`src/rtl/fetch_sequencer.sv`:
```
// Instruction-fetch sequencer: PC, ROM address/enable, one-entry output buffer toward decode.
// Latency 1 cycle from rom_addr to out_valid; fetch stalls while the buffer is full and not being consumed.
module fetch_sequencer #(
    parameter int          ADDR_W   = 7,
    parameter int          DATA_W   = 32,
    parameter int unsigned RESET_PC = 0,
    parameter int unsigned PC_STEP  = 4
) (
    input  logic              clk,
    input  logic              rst,
    input  logic              start,
    output logic [ADDR_W-1:0] rom_addr,
    output logic              rom_en,
    input  logic [DATA_W-1:0] rom_data,
    output logic              out_valid,
    input  logic              out_ready,
    output logic [DATA_W-1:0] out_instr,
    output logic [ADDR_W-1:0] out_pc,
    input  logic              redirect_valid,
    input  logic [ADDR_W-1:0] redirect_pc,
    output logic              halted
);

    localparam logic [1:0] S_IDLE  = 2'd0;
    localparam logic [1:0] S_FETCH = 2'd1;
    localparam logic [1:0] S_HALT  = 2'd2;

    localparam logic [ADDR_W-1:0] PC_RST  = ADDR_W'(RESET_PC);
    localparam logic [ADDR_W-1:0] PC_INC  = ADDR_W'(PC_STEP);
    localparam logic [ADDR_W-1:0] ALIGN_M = ~ADDR_W'(3);

    logic [1:0]        state_q, state_d;
    logic [ADDR_W-1:0] pc_q, pc_d;
    logic              out_valid_q, out_valid_d;
    logic [DATA_W-1:0] out_instr_q, out_instr_d;
    logic [ADDR_W-1:0] out_pc_q, out_pc_d;

    logic              redir;
    logic              load;
    logic [ADDR_W-1:0] redir_tgt;

    assign redir_tgt = redirect_pc & ALIGN_M;
    assign redir     = redirect_valid && ((state_q == S_IDLE) || (state_q == S_FETCH));
    // A redirect in FETCH suppresses the load so the stale fall-through word is never emitted.
    assign load      = (state_q == S_FETCH) && (!out_valid_q || out_ready) && !redirect_valid;

    always_comb begin
        state_d     = state_q;
        pc_d        = pc_q;
        out_valid_d = out_valid_q;
        out_instr_d = out_instr_q;
        out_pc_d    = out_pc_q;

        if (redir) begin
            pc_d        = redir_tgt;
            out_valid_d = 1'b0;
        end else if (load) begin
            if (rom_data == '0) begin
                state_d     = S_HALT;
                out_valid_d = 1'b0;
            end else begin
                out_instr_d = rom_data;
                out_pc_d    = pc_q;
                out_valid_d = 1'b1;
                pc_d        = pc_q + PC_INC;
            end
        end else if (out_valid_q && out_ready) begin
            out_valid_d = 1'b0;
        end

        if ((state_q == S_IDLE) && start) begin
            state_d = S_FETCH;
        end
        if (state_q == 2'd3) begin
            state_d = S_IDLE;
        end
    end

    always_ff @(posedge clk or posedge rst) begin
        if (rst) begin
            state_q     <= S_IDLE;
            pc_q        <= PC_RST;
            out_valid_q <= 1'b0;
            out_instr_q <= '0;
            out_pc_q    <= '0;
        end else begin
            state_q     <= state_d;
            pc_q        <= pc_d;
            out_valid_q <= out_valid_d;
            out_instr_q <= out_instr_d;
            out_pc_q    <= out_pc_d;
        end
    end

    assign rom_addr  = pc_q;
    assign rom_en    = (state_q == S_FETCH);
    assign halted    = (state_q == S_HALT);
    assign out_valid = out_valid_q;
    assign out_instr = out_instr_q;
    assign out_pc    = out_pc_q;

endmodule

```
`config.mk`:
```
export PLATFORM = asap7
export DESIGN_NAME = fetch_sequencer
export DESIGN_NICKNAME = d
export VERILOG_FILES = /design/src/rtl/fetch_sequencer.sv
export SDC_FILE = /design/constraint.sdc
export NUM_CORES = 1
export LEC_CHECK = 0
export BUFFER_PORTS_ARGS = -buffer_cell BUFx4_ASAP7_75t_R
export CAP_MARGIN = 20
export CORE_MARGIN = 1.2
export CORE_UTILIZATION = 51
export CORNER = WC
export CTS_CLUSTER_DIAMETER = 20
export DETAILED_ROUTE_END_ITERATION = 12
export GPL_ROUTABILITY_DRIVEN = 0
export PLACE_DENSITY_LB_ADDON = 0.1
export SLEW_MARGIN = 20
export SYNTH_ARGS = -nofsm -noshare
export SYNTH_HDL_FRONTEND = slang
export SYNTH_SLANG_ARGS = --single-unit
```
`constraint.sdc`:
```
# times in ps, capacitances in fF
create_clock -name clk -period 420 [get_ports clk]
set_input_delay 105 -clock clk [delete_from_list [all_inputs] [get_ports clk]]
set_output_delay 105 -clock clk [all_outputs]
set_load 2 [all_outputs]
```
`asap7_excerpts/config.mk`:
```
# Excerpt of asap7/config.mk
# The design's config.mk overrides what is set with ?=.
export DONT_USE_CELLS          = *x1p*_ASAP7* *xp*_ASAP7*
export DONT_USE_CELLS          += SDF* ICG*
export IO_PLACER_H             ?= M4
export IO_PLACER_V             ?= M5
export MIN_ROUTING_LAYER       ?= M2
export MIN_CLK_ROUTING_LAYER   ?= M4
export MAX_ROUTING_LAYER       ?= M7
```
`asap7_excerpts/tech.lef`:
```
# Excerpt of asap7/lef/asap7_tech_1x_201209.lef
LAYER M2
  TYPE ROUTING ;
  DIRECTION HORIZONTAL ;
  WIDTH 0.018 ;
  PITCH 0.045 0.036 ;
END M2
LAYER M3
  TYPE ROUTING ;
  DIRECTION VERTICAL ;
  PITCH 0.036 ;
  WIDTH 0.018 ;
END M3
LAYER M4
  TYPE ROUTING ;
  DIRECTION HORIZONTAL ;
  PITCH 0.048 ;
  WIDTH 0.024 ;
END M4
LAYER M5
  TYPE ROUTING ;
  DIRECTION VERTICAL ;
  PITCH 0.048 ;
  WIDTH 0.024 ;
END M5
LAYER M6
  TYPE ROUTING ;
  DIRECTION HORIZONTAL ;
  PITCH 0.064 ;
  WIDTH 0.032 ;
END M6
LAYER M7
  TYPE ROUTING ;
  DIRECTION VERTICAL ;
  PITCH 0.064 ;
  WIDTH 0.032 ;
  TYPE ROUTING ;
  DIRECTION VERTICAL ;
END M7
# Excerpt of asap7/lef/asap7sc7p5t_28_R_1x_220121a.lef
SITE asap7sc7p5t
  CLASS CORE ;
  SIZE 0.054 BY 0.270 ;
END asap7sc7p5t
```
`asap7_excerpts/setRC.tcl`:
```
# Excerpt of asap7/setRC.tcl
# kohm/um and fF/um, for estimates until the routed wires are extracted.
set_layer_rc -layer M2 -resistance 4.62311E-02 -capacitance 1.84542E-01
set_layer_rc -layer M3 -resistance 3.63251E-02 -capacitance 1.53955E-01
set_layer_rc -layer M4 -resistance 2.03083E-02 -capacitance 1.89434E-01
set_layer_rc -layer M5 -resistance 1.93005E-02 -capacitance 1.71593E-01
set_layer_rc -layer M6 -resistance 1.18619E-02 -capacitance 1.76146E-01
set_layer_rc -layer M7 -resistance 1.25311E-02 -capacitance 1.47030E-01
set_wire_rc -signal -resistance 3.23151E-02 -capacitance 1.73323E-01
set_wire_rc -clock -resistance 5.13971E-02 -capacitance 1.44549E-01
```
`asap7_excerpts/cells.lib`:
```
/* Parts of the Liberty data used for synthesis and timing (excerpt, values as in the source).
   Cells: for some kinds of gate, the type with the most total area after synthesis of run 1. It
   also covers part of the worst setup path after layout of run 1. Delay tables are given for some
   arcs of that path, cut to the rows and columns near its slews and loads. All files have the units
   and conditions of the first. Other cells, attributes and tables are omitted. */
/* asap7/lib/NLDM/asap7sc7p5t_INVBUF_RVT_SS_nldm_220122.lib.gz */
library (asap7sc7p5t_INVBUF_RVT_SS_nldm_211120) {
  delay_model : table_lookup;
  capacitive_load_unit (1,ff);
  leakage_power_unit : "1pW";
  time_unit : "1ps";
  voltage_unit : "1V";
  input_threshold_pct_fall : 50;
  input_threshold_pct_rise : 50;
  nom_temperature : 100;
  nom_voltage : 0.63;
  output_threshold_pct_fall : 50;
  output_threshold_pct_rise : 50;
  slew_lower_threshold_pct_fall : 10;
  slew_lower_threshold_pct_rise : 10;
  slew_upper_threshold_pct_fall : 90;
  slew_upper_threshold_pct_rise : 90;
  operating_conditions (PVT_0P63V_100C) {
    process : 1;
    temperature : 100;
    voltage : 0.63;
  }
  lu_table_template (delay_template_7x7_x1) {
    variable_1 : input_net_transition;
    variable_2 : total_output_net_capacitance;
  }
  cell (BUFx2_ASAP7_75t_R) {
    area : 0.0729;
    leakage_power () {
      value : 1885.9;
    }
    pin (Y) {
      direction : output;
      function : "A";
      max_capacitance : 92.16;
    }
    pin (A) {
      direction : input;
      capacitance : 0.5065;
    }
  }
  cell (BUFx3_ASAP7_75t_R) {
    area : 0.08748;
    pin (Y) {
      direction : output;
      function : "A";
      max_capacitance : 92.16;
      timing () {
        related_pin : "A";
        timing_sense : positive_unate;
        timing_type : combinational;
        cell_fall (delay_template_7x7_x1) {
          index_1 ("40, 80");
          index_2 ("2.88, 5.76, 11.52");
          values ( \
            "40.4033, 46.0787, 56.0753", \
            "51.3206, 57.2445, 67.4644" \
          );
        }
      }
    }
    pin (A) {
      direction : input;
      capacitance : 0.587707;
    }
  }
  cell (BUFx4_ASAP7_75t_R) {
    area : 0.10206;
    pin (Y) {
      direction : output;
      function : "A";
      max_capacitance : 184.32;
      timing () {
        related_pin : "A";
        timing_sense : positive_unate;
        timing_type : combinational;
        cell_fall (delay_template_7x7_x1) {
          index_1 ("10, 20");
          index_2 ("2.88, 5.76");
          values ( \
            "41.3493, 46.899", \
            "44.8485, 50.4083" \
          );
        }
      }
    }
    pin (A) {
      direction : input;
      capacitance : 0.511385;
    }
  }
  cell (INVx1_ASAP7_75t_R) {
    area : 0.04374;
    leakage_power () {
      value : 707.158;
    }
    pin (Y) {
      direction : output;
      function : "!A";
      max_capacitance : 46.08;
    }
    pin (A) {
      direction : input;
      capacitance : 0.578766;
    }
  }
}
/* asap7/lib/NLDM/asap7sc7p5t_OA_RVT_SS_nldm_211120.lib.gz */
library (asap7sc7p5t_OA_RVT_SS_nldm_211120) {
  cell (OA21x2_ASAP7_75t_R) {
    area : 0.10206;
    leakage_power () {
      value : 2495.68;
    }
    pin (Y) {
      direction : output;
      function : "(A1 * B) + (A2 * B)";
      max_capacitance : 92.16;
    }
    pin (A1) {
      direction : input;
      capacitance : 0.513005;
    }
    pin (A2) {
      direction : input;
      capacitance : 0.542924;
    }
    pin (B) {
      direction : input;
      capacitance : 0.531608;
    }
  }
}
/* asap7/lib/NLDM/asap7sc7p5t_SEQ_RVT_SS_nldm_220123.lib */
library (asap7sc7p5t_SEQ_RVT_SS_nldm_220123) {
  lu_table_template (delay_template_7x7) {
    variable_1 : input_net_transition;
    variable_2 : total_output_net_capacitance;
  }
  cell (DFFASRHQNx1_ASAP7_75t_R) {
    area : 0.37908;
    leakage_power () {
      value : 4004.39;
    }
    pin (QN) {
      direction : output;
      function : "IQN";
      max_capacitance : 46.08;
      timing () {
        related_pin : "CLK";
        timing_sense : non_unate;
        timing_type : rising_edge;
        cell_fall (delay_template_7x7) {
          index_1 ("20, 40, 80");
          index_2 ("0.72, 1.44");
          values ( \
            "85.879, 95.2297", \
            "92.7843, 102.134", \
            "103.8, 113.186" \
          );
        }
      }
    }
    pin (CLK) {
      direction : input;
      capacitance : 0.433982;
    }
    pin (D) {
      direction : input;
      capacitance : 0.527811;
    }
    pin (RESETN) {
      direction : input;
      capacitance : 0.704025;
    }
    pin (SETN) {
      direction : input;
      capacitance : 1.02641;
    }
    ff (IQN,IQNN) {
      clear : "!SETN";
      clocked_on : "CLK";
      next_state : "!D";
      preset : "!RESETN";
    }
  }
}
/* asap7/lib/NLDM/asap7sc7p5t_SIMPLE_RVT_SS_nldm_211120.lib.gz */
library (asap7sc7p5t_SIMPLE_RVT_SS_nldm_211120) {
  lu_table_template (delay_template_7x7_x1) {
    variable_1 : input_net_transition;
    variable_2 : total_output_net_capacitance;
  }
  cell (AND2x4_ASAP7_75t_R) {
    area : 0.1458;
    pin (Y) {
      direction : output;
      function : "(A * B)";
      max_capacitance : 184.32;
      timing () {
        related_pin : "B";
        timing_sense : positive_unate;
        timing_type : combinational;
        cell_fall (delay_template_7x7_x1) {
          index_1 ("20, 40");
          index_2 ("2.88, 5.76, 11.52");
          values ( \
            "32.4194, 37.0414, 44.9391", \
            "39.4953, 43.9945, 51.88" \
          );
        }
      }
    }
    pin (A) {
      direction : input;
      capacitance : 0.952813;
    }
    pin (B) {
      direction : input;
      capacitance : 0.914873;
    }
  }
  cell (OR3x1_ASAP7_75t_R) {
    area : 0.08748;
    leakage_power () {
      value : 1201.74;
    }
    pin (Y) {
      direction : output;
      function : "(A) + (B) + (C)";
      max_capacitance : 46.08;
    }
    pin (A) {
      direction : input;
      capacitance : 0.549179;
    }
    pin (B) {
      direction : input;
      capacitance : 0.510903;
    }
    pin (C) {
      direction : input;
      capacitance : 0.511424;
    }
  }
}
```
==> After elaboration in Yosys (flattened, before gate mapping) <==
Index checks and enable logic that the tools add are counted.
{ "totals": {"ramBits": 0, "latch_bits": 0, "register_bits": 49, "input_bits": 44, "romBits": 0, "memories": 0} }
{ "op_classes": {"multipliers": 0, "add_sub_neg": 1, "bitwise_logic": 2, "magnitude_cmp": 0, "muxes": 12, "eq_ne": 5, "shift": 0, "n_div": 0, "reduce_logical": 18} }
{ "ops": {"columns": ["cell", "count"], "rows": [
  ["logical NOT 32 bit", 1],
  ["2-to-1 mux 7 bit", 3],
  ["2-to-1 mux 2 bit", 5],
  ["nonzero test 3 bit", 3],
  ["adder 7 x 3 -> 7 bit (second input constant)", 1],
  ["AND reduction 3 bit", 2],
  ["logical AND 1 bit", 5],
  ["equality test 2 bit (second input constant)", 2],
  ["2-to-1 mux 1 bit", 4],
  ["!= test 3 x 1 -> 1 bit (second input constant)", 1],
  ["equality test 2 x 1 -> 1 bit (second input constant)", 1],
  ["logical NOT 1 bit", 2],
  ["logical NOT 2 bit", 1],
  ["logical OR 1 bit", 2],
  ["!= test 2 bit (second input constant)", 1],
  ["NOT 1 bit", 2],
  ["AND reduction 2 bit", 1],
  ["nonzero test 2 bit", 1]
]} }

==> Logic depth before layout (Yosys ltp) <==
Gate-level depths: netlist of run 1.
{ "depth": {"word_depth": 8, "ltp_mapped": 7, "ltp_nobuf": 5} }

==> Worst setup path before layout of run 1 <==
Ideal clock, no wire load.
{ "synth_path": {"path_type": "input to register", "start": "input rom_data[3]", "end": "register pc_q[4] (netlist: rom_addr[4])", "n_path_buf": 2, "t_required_ps": 386.0, "arrival_ps": 372.3, "setup_slack_ps": 13.7, "cell_stages": 7, "cell_sequence": "OR4x1 -> NOR2x1 -> AND4x1 -> BUFx5 -> BUFx3 -> OA22x2 -> OA21x2"} }
{ "synth_via": {"elab_chain_cells": 3} }
{ "synth_rtl": {"columns": ["item", "line_no", "text"], "rows": [
  ["from (decl)", "14", "input logic [DATA_W-1:0] rom_data,"],
  ["logical NOT 32 bit", "58", "if (rom_data == '0) begin"],
  ["!= test 2 bit (no line)", null, null],
  ["AND reduction 2 bit (no line)", null, null],
  ["to (signal assigned)", "88", "pc_q <= pc_d;"],
  ["to (decl)", "33", "logic [ADDR_W-1:0] pc_q, pc_d;"]
]} }
No other way between the ends.
A chain may end at the register's enable or synchronous reset.

==> Worst setup path after layout of run 1 <==
{ "layout_path": {"start": "register state_q[1]", "end": "output rom_en"} }
{ "layout_via": {"elab_chain_cells": 1} }
{ "layout_rtl": {"columns": ["item", "line_no", "text"], "rows": [
  ["from (decl)", "32", "logic [1:0] state_q, state_d;"],
  ["from (signal assigned)", "87", "state_q <= state_d;"],
  ["equality test 2 x 1 -> 1 bit", "96", "assign rom_en = (state_q == S_FETCH);"],
  ["to (decl)", "13", "output logic rom_en,"]
]} }
No other way between the ends.

==> Cells and area after synthesis of run 1, for the excerpt's cell types <==
{ "synth_cells_by_type": {"columns": ["cell_type", "count", "total_area_um2"], "rows": [
  ["DFFASRHQNx1", 45, 17.059],
  ["OA21x2", 40, 4.082],
  ["OR3x1", 38, 3.324],
  ["INVx1", 47, 2.056],
  ["BUFx2", 10, 0.729],
  ["BUFx3", 7, 0.612],
  ["other types (20)", 49, 5.190],
  ["total", 236, 33.053]
]} }

==> Worst setup path after layout of run 1, arc by arc <==
Extracted parasitics: loads include the wires, and delays are computed at the effective capacitance, not at the whole load.
{ "layout_launch": {"path_type": "register to output", "launch_clock_arrival_ps": 80.5} }
{ "layout_path_arcs": {"columns": ["cell_type", "arc", "edges", "wire_delay_in_ps", "input_transition_ps", "load_cap_fF", "cell_delay_ps"], "rows": [
  ["DFFASRHQNx1", "CLK to QN", "rise to fall", 0.0, 59.6, 1.37, 106.5],
  ["BUFx3", "A to Y", "fall to fall", 0.1, 43.4, 3.77, 43.0],
  ["AND2x4", "B to Y", "fall to fall", 0.3, 21.1, 1.07, 29.9],
  ["BUFx4", "A to Y", "fall to fall", 0.1, 10.7, 2.21, 40.3]
]} }
{ "layout_capture": {"arrival_ps": 300.9, "t_required_ps": 315.0, "setup_slack_ps": 14.1} }

==> results of run 1 <==
[where the power goes]
part / internal (uW) / total [uW] / switching (uW)
sequential: 104 / 111 / 5.94
combinational: 54.5 / 96.4 / 41.6
clock: 29.9 / 60.4 / 30.5
[metal layers]
layer	track usage, %	vias to the layer above	routed length (um)
M1	-	997	-
M3	15.8	194	347
M4	3.11	57	81
M2	17.5	1373	242
M6	0	0	0
M7	0	-	0
M5	3.11	0	42
[worst paths after layout]
| check | slack (ps) | cells past startpoint | endpoint |
|---|---|---|---|
| worst max register to register | 21 | 5 | rom_addr[6] |
| min in group clk | 64 | 3 | out_valid |
| max in group asynchronous | 252 | 3 | out_instr[17] |
| worst min register to register | 102 | 2 | out_pc[2] |
| worst max-delay path | 14 | 3 | rom_en |
| worst min-delay path | 50 | 2 | out_instr[28] |
[state kept, by name, summed over array words and instances, names as in the netlist]
name       count
out_instr     32
rom_addr       5
out_pc         5
state_q        2
out_valid      1
[worst register-to-register path, stage by stage (launching register included)]
cell	delay [ps]
DFFASRHQNx1	112
NOR2x1	31
OR4x1	91
BUFx2	72
OA33x2	65
OA21x2	28
[kinds of logic (layout without fill, tap and decap cells)]
group / after synthesis / count (layout) / synth area share [%]
DFF: 45 / 45 / 51.6
other: 2 / 49 / 0.265
buffers and inverters: 66 / 159 / 11.1
xor gates and xnor gates: 2 / 2 / 0.970
and+or+nand+nor: 68 / 68 / 18.9
AOI/OAI and AO/OA: 53 / 53 / 17.2
[synth_stat cells (all sizes together)]
master / number / share of area [%]
AND4: 1 / 0.31
AND3: 3 / 0.79
OA22: 1 / 0.44
NOR3: 1 / 0.49
XNOR2: 1 / 0.49
DFFASRHQN: 45 / 52
AOI21: 1 / 0.35
OA211: 4 / 1.4
AO211: 1 / 0.71
AND2: 2 / 0.53
OA33: 2 / 0.88
OR3: 38 / 10
AO21: 4 / 1.1
INV: 47 / 6.2
NOR2: 6 / 1.8
TIELO: 1 / 0.13
OR4: 10 / 3.1
TIEHI: 1 / 0.13
XOR2: 1 / 0.49
NAND2: 7 / 1.9
BUF: 19 / 4.9
OA21: 40 / 12
[per-stage QoR]
step,instances,hold slack (ps),instance area (um2)
finish,434,49.7,46.7
global route,434,50.5,46.7
CTS,431,51.2,46.4
detailed placement,423,105,45.5
global placement,423,102,45.5
floorplan,283,99.5,35.1
[repair_timing]
action	in CTS	in global routing
gates resized for setup	0	2
setup endpoints to repair	0	2
setup buffers	0	3
[cell type report]
class	instances	area [um2]	share of cell area, %
timing repair buffer	104	10.5	22.5
tap	58	1.69	3.62
inverter	47	2.07	4.43
clock buffer	8	0.919	1.97
sequential	45	17.1	36.5
multi-input combinational	123	12.3	26.3
tie	49	2.14	4.59
==> results.cfg, run 1 <==
[status]
outcome = completed

[clock_network]
clock_sinks = 45
clkTransAtPathRegs_ps = 62
cts_root_buf = BUFx2
cts_tree = built
cts_buffer_depth = 2
htreeDepth = 2
numCtsBuffers = 5
clock_latency_ps = 81
hold_buffers = 0

[floorplan]
dieArea_um2 = 109
ios = 93
start_util_pct = 52.8
fp.dieW_um = 10.5
core_um2 = 62.6
core.rowCount = 29
die_h_um = 10.5

[critical_path]
r2r_start = out_valid
start_kind = flop
path_class = reg -> out
path_cells = BUFx3 -> AND2x4 -> BUFx4
crit_buf_inv = 2
startpoint = state_q[1]
crit_required_ps = 315
slowest_stage = DFFASRHQNx1
endpoint_kind = primary output
crit_fanout = 5
path_delay_family = flip-flops
critPathArrivalTime_ps = 301
cp_slowest_stage_delay_ps = 107

[drt]
avgRoutedWirePerCell_um = 1.64
first_iter_violations = 51
drc = 0
vias = 2621
drt-pass1-iter-count = 5
final_antenna_net_count = 0
vias_per_cell = 6.04
totalWireLength_um = 713

[sta]
setup_viol = 0
layout_min_cycle_time_ps = 406
slew_violations = 0
clock_skew_ps = 7.96
post-route-period-util_pct = 96.6
fmax_ghz = 2.46
max_slew_margin_pct = 60.2
rsz0062_at_grt = no
worst_slack_ps = 14.1
tightestPinTransition_ps = 127
tns_ps = 0
hold_violations = 0

[layout]
area_delta_synth_final_pct = 41.3
nNetsFinal = 419
diodes = 0
drive_above_1_share_pct = 44.1
postLayoutCoreUtil_pct = 74.7
mostFrequentLayoutCells = 86 x BUFx4, 46 x INVx1, 45 x DFFASRHQNx1, 45 x TIEHIx1, 40 x OA21x2
layout_commonest_cell = BUFx4
final.fill_count = 375

[synth]
avgSynthCellArea_um2 = 0.140
synth-seq-cells = 45
yosys_warnings = 1
ys_types = 26
netlist_area_um2 = 33.1
synthCells = 236
synth_seq_area_share_pct = 51.6

[global_routing]
track_usage_pct = 8.03
grt_first_pass_wirelength_mm = 1.15
grt_max_degree = 28
grt_pass1_vias = 2500
grt-ovfl-total = 0

[placement]
portBuffers = 86
hpwl_um = 563
dp_slack_ps = -44.4

[pwr]
p_total_uw = 267
power.density_mw_per_mm2 = 5720
leakage_uw = 0.468
ir_drop_mv = 1.95

[job]
drv_cap = 0

[hold_path]
hold_class = in -> async
Power figures use the tool's default switching activity.
==> run 2: changes to the inputs <==
SETUP_SLACK_MARGIN = 30.0   (was default)
==> run 2 against run 1 <==
Compared with the run above:
- clock power is 17% lower
- combinational power increased by 6%
- clock skew increased by 0.58 ps
- sequential share of layout area decreased by 1.1 points
- via count is 5.9% higher
- utilization up 2.4 points
- critical path depth rose by 3
- flip-flop and latch count is the same
- cell area is 3.2% higher
- global-route usage up 0.54 points
- die area did not move
- worst hold slack improved by 3.1 ps
- critical endpoint is now out_instr[11]
- highest routed layer unchanged
==> results.cfg, run 2 (synthesis gave the netlist of run 1 again) <==
[status]
outcome = completed

[clock_network]
numCtsBuffers = 5
clock_sinks = 45
cts_root_buf = BUFx2
htreeDepth = 2
cts_tree = built
clkTransAtPathRegs_ps = 62
cts_buffer_depth = 2
clock_latency_ps = 84

[pwr]
power.density_mw_per_mm2 = 5420
p_clk_share_pct = 19.1
seqPwrFrac_pct = 42.0
leakage_uw = 0.508
ir_drop_mv = 1.66
sw_frac_of_total_pct = 30.8
p_int_uw = 180
comb_power_share_pct = 38.9
p_switching_uw = 80.6

[layout]
nNetsFinal = 435
final_area_um2 = 48.2
mostFrequentLayoutCells = 85 x BUFx4, 45 x DFFASRHQNx1, 45 x TIEHIx1, 44 x INVx1, 40 x OA21x2
drive_above_1_share_pct = 47.2
diodes = 0
area_delta_synth_final_pct = 45.8
postLayoutCoreUtil_pct = 77.0
layout_commonest_cell = BUFx4
largest_reg_flops = 32

[global_routing]
m2_usage_pct = 17.9
grt_use_m3_pct = 17.1
grt_max_degree = 26
use_m4_pct = 3.65
grt_first_pass_wirelength_mm = 1.20
grt-ovfl-total = 0
top_usage_layer = M2
grt_pass1_vias = 2575
track_usage_pct = 8.57

[job]
drv_cap = 0

[drt]
avgRoutedWirePerCell_um = 1.74
final_antenna_net_count = 0
vias = 2775
first_iter_violations = 37
vias_per_cell = 6.17
drt-pass1-iter-count = 3
drc = 0
totalWireLength_um = 782

[sta]
tightestPinTransition_ps = 147
clock_skew_ps = 8.54
fmax_ghz = 2.50
hold_violations = 0
rsz0062_at_grt = yes
layout_min_cycle_time_ps = 400
setup_viol = 0
max_slew_margin_pct = 54.0
slew_violations = 0
post-route-period-util_pct = 95.3

[critical_path]
reg2reg_to = out_instr[11]
crit_required_ps = 477
endpoint_kind = flop
r2r_start = state_q[1]
slowest_stage = DFFASRHQNx1
critPathArrivalTime_ps = 457
path_cells = INVx2 -> BUFx6f -> OR4x2 -> NOR2x2 -> BUFx6f -> OA21x2
r2r_cells = 6
start_kind = flop
crit_top_cell = BUFx6f
crit_fanout = 11
r2r_slack_ps = 20
cp_slowest_stage_delay_ps = 108
path_class = reg -> reg

[placement]
hpwl_um = 589
dpl-instance-area_um2 = 46.0
portBuffers = 86

[floorplan]
dieArea_um2 = 109
ios = 93
start_util_pct = 52.8
core.rowCount = 29
core_um2 = 62.6
fp.dieW_um = 10.5
die_h_um = 10.5

[hold_path]
hold_class = in -> async
[run 2: cell types whose count changed in the layout (fill, tap and decap cells not counted)]
cell	delta
INVx1	-2
OR4x1	-1
BUFx2	+11
BUFx10	-1
BUFx8	-1
BUFx4	-1
BUFx4f	+1
BUFx3	-1
OR4x2	+1
INVx3	+1
INVx2	+2
BUFx6f	+7
[run 2: worst max path at each step]
stage / start / endpoint / slack, ps / cells after the start
finish: state_q[1] / out_instr[11] / 20 / 6
CTS: state_q[1] / halted / 8 / 3
global route: state_q[1] / rom_en / 10 / 3
floorplan: rom_data[3] / out_pc[6] / 26 / 7
global placement: rom_data[3] / out_instr[18] / -33 / 7
detailed placement: rom_data[3] / out_instr[8] / -35 / 7
[run 2: power by group through the flow]
stage / sequential [uW] / clock [uW] / combinational, uW
final: 110 / 50.0 / 102
after global placement: 113 / 0 / 95.4
after floorplan: 113 / 0 / 56.1
after global routing: 110 / 53.4 / 107
after detailed placement: 114 / 0 / 96.1
after CTS: 110 / 50.4 / 98.7
[run 2: per-stage QoR]
step | instances | setup TNS, ps | setup WS (ps) | hold WS [ps] | power, uW
2_1_floorplan | 283 | 0 | 25.8 | 99.5 | 169
3_3_place_gp | 429 | -1273 | -33.3 | 102 | 209
3_5_place_dp | 429 | -1303 | -35.2 | 104 | 210
4_1_cts | 441 | 0 | 8.21 | 54.7 | 259
5_1_grt | 450 | 0 | 10.0 | 48.9 | 271
6_report | 450 | 0 | 19.8 | 52.9 | 261
[run 2: final cells by class]
cell class,count,area [um2]
Sequential cell,45,17.1
Fill cell,346,14.4
Multi-Input combinational cell,123,12.3
Timing Repair Buffer,120,12.2
Tie cell,49,2.14
Inverter,47,2.10
Tap cell,58,1.69
Clock buffer,7,0.612
Clock inverter,1,0.0729
[run 2: layer usage]
layer,vias to the layer above,routed length [um]
M6,0,0
M7,-,0
M1,1029,-
M2,1483,261
M5,0,43
M3,207,389
M4,56,87
[run 2: critical path: cells and delay by family, from the launching register on]
kind | cells | cell delay (ps)
buffers and inverters | 3 | 92
flip-flops | 1 | 108
AO/OA/AOI/OAI | 1 | 35
AND/OR/NAND/NOR | 2 | 136
[run 2: repair_timing]
item	CTS	global route
gates resized for setup	3	17
endpoints found under the setup margin	9	44
hold buffers	0	0
cloned	0	2
pin swaps	0	3
setup buffers	4	7
==> run 3: changes to the inputs <==
==> constraint.sdc (replaced) <==
# times in ps, capacitances in fF
create_clock -name clk -period 420 [get_ports clk]
set_input_delay 105 -clock clk [delete_from_list [all_inputs] [get_ports clk]]
set_output_delay 105 -clock clk [all_outputs]
set_load 5 [all_outputs]
==> run 3 against run 2 <==
Compared with the run above:
- first-iteration DRC count fell by 62%
- clock power fell by 1%
- count of clock-buffer cells in the layout did not move
- critical endpoint is now rom_addr[2]
- largest cell class unchanged
- highest routed layer unchanged
==> results.cfg, run 3 (synthesis gave the netlist of run 1 again) <==
[floorplan]
ios = 93
fp.dieW_um = 10.5
die_h_um = 10.5
start_util_pct = 52.8
core_um2 = 62.6
core.rowCount = 29
dieArea_um2 = 109

[critical_path]
crit_fanout = 14
start_kind = flop
r2r_start = state_q[1]
startpoint = state_q[1]
endpoint_kind = flop
critPathArrivalTime_ps = 465
r2r_cells = 7
path_class = reg -> reg
crit_required_ps = 480

[drt]
vias = 2700
totalWireLength_um = 729
vias_per_cell = 6.05
drt-pass1-iter-count = 3
final_antenna_net_count = 0
avgRoutedWirePerCell_um = 1.63
first_iter_violations = 14
drc = 0

[clock_network]
clock_sinks = 45
cts_root_buf = BUFx2
clkTransAtPathRegs_ps = 68
cts_tree = built
cts_buffer_depth = 2
numCtsBuffers = 5
hold_buffers = 0
clock_latency_ps = 81
htreeDepth = 2

[layout]
nNetsFinal = 431
area_delta_synth_final_pct = 44.6
fin_cells = 446
mostFrequentLayoutCells = 84 x BUFx4, 45 x DFFASRHQNx1, 45 x TIEHIx1, 43 x INVx1, 40 x OA21x2
final_area_um2 = 47.8
postLayoutCoreUtil_pct = 76.4
layout_commonest_cell = BUFx4
drive_above_1_share_pct = 46.9
largest_reg_flops = 32
diodes = 0

[sta]
layout_min_cycle_time_ps = 405
clock_skew_ps = 8.15
hold_violations = 0
max_slew_margin_pct = 57.1
whs_ps = 47.1
tightestPinTransition_ps = 137
post-route-period-util_pct = 96.4
setup_viol = 0
fmax_ghz = 2.47
rsz0062_at_grt = yes
slew_violations = 0

[placement]
hpwl_um = 560
dpl-instance-area_um2 = 45.9
portBuffers = 86
place_inst = 427

[hold_path]
hold_class = in -> async

[global_routing]
track_usage_pct = 8.14
grt-ovfl-total = 0
grt_max_degree = 29
grt_pass1_vias = 2526
grt_first_pass_wirelength_mm = 1.17

[pwr]
leakage_uw = 0.500
ir_drop_mv = 1.77
power.density_mw_per_mm2 = 5790

[status]
outcome = completed

[job]
drv_cap = 0
## run 3: changes by cell type in the layout (fill, tap and decap cells not counted), sizes merged
cell,previous run,this run
BUF,127,123
## run 3: cell type report
type,instances,area [um2]
clock inverter,1,0.0729
inverter,47,2.11
fill,348,14.8
tap,58,1.69
clock buffer,7,0.612
sequential,45,17.1
tie,49,2.14
timing repair buffer,116,11.8
multi-input combinational,123,12.3
## run 3: worst paths after layout
| path | end | slack [ps] |
|---|---|---|
| worst max-delay path | rom_addr[2] | 15 |
| worst min-delay path | out_pc[4] | 47 |
| worst max register to register | rom_addr[2] | 15 |
| worst min register to register | out_pc[2] | 101 |
| max in group asynchronous | out_pc[2] | 242 |
| min in group clk | out_valid | 68 |
## run 3: timing repair
action,in CTS,in global routing
setup buffers,7,4
endpoints found under the setup margin,6,48
gates resized for setup,4,11
## run 3: worst max-delay path: stages, from the launching register on
cell and delay [ps]:
DFFASRHQNx1 99, BUFx3 33, INVx2 11, BUFx3 26
OR4x2 88, NOR2x2 38, BUFx6f 42, AO211x2 42
## run 3: report_power, final
group	switching, uW	internal (uW)
logic	61.2	56.3
clock network	30.9	18.5
registers	5.02	104
total	97.1	179
## run 3: metal layers
layer | wire length (um) | global-route usage, % | vias to the layer above
M1 | - | - | 1021
M5 | 46 | 3.26 | 0
M4 | 67 | 3.00 | 58
M6 | 0 | 0 | 0
M2 | 270 | 18.0 | 1434
M3 | 344 | 15.8 | 187
M7 | 0 | 0 | -
## run 3: per-stage QoR
stage                     setup slack (ps)  TNS [ps]  power (uW)
after floorplan                       25.7         0         187
after global placement               -41.1     -1493         227
after detailed placement             -39.9     -1427         228
after CTS                             4.32         0         277
after global routing                  5.12         0         286
final                                 15.3         0         277
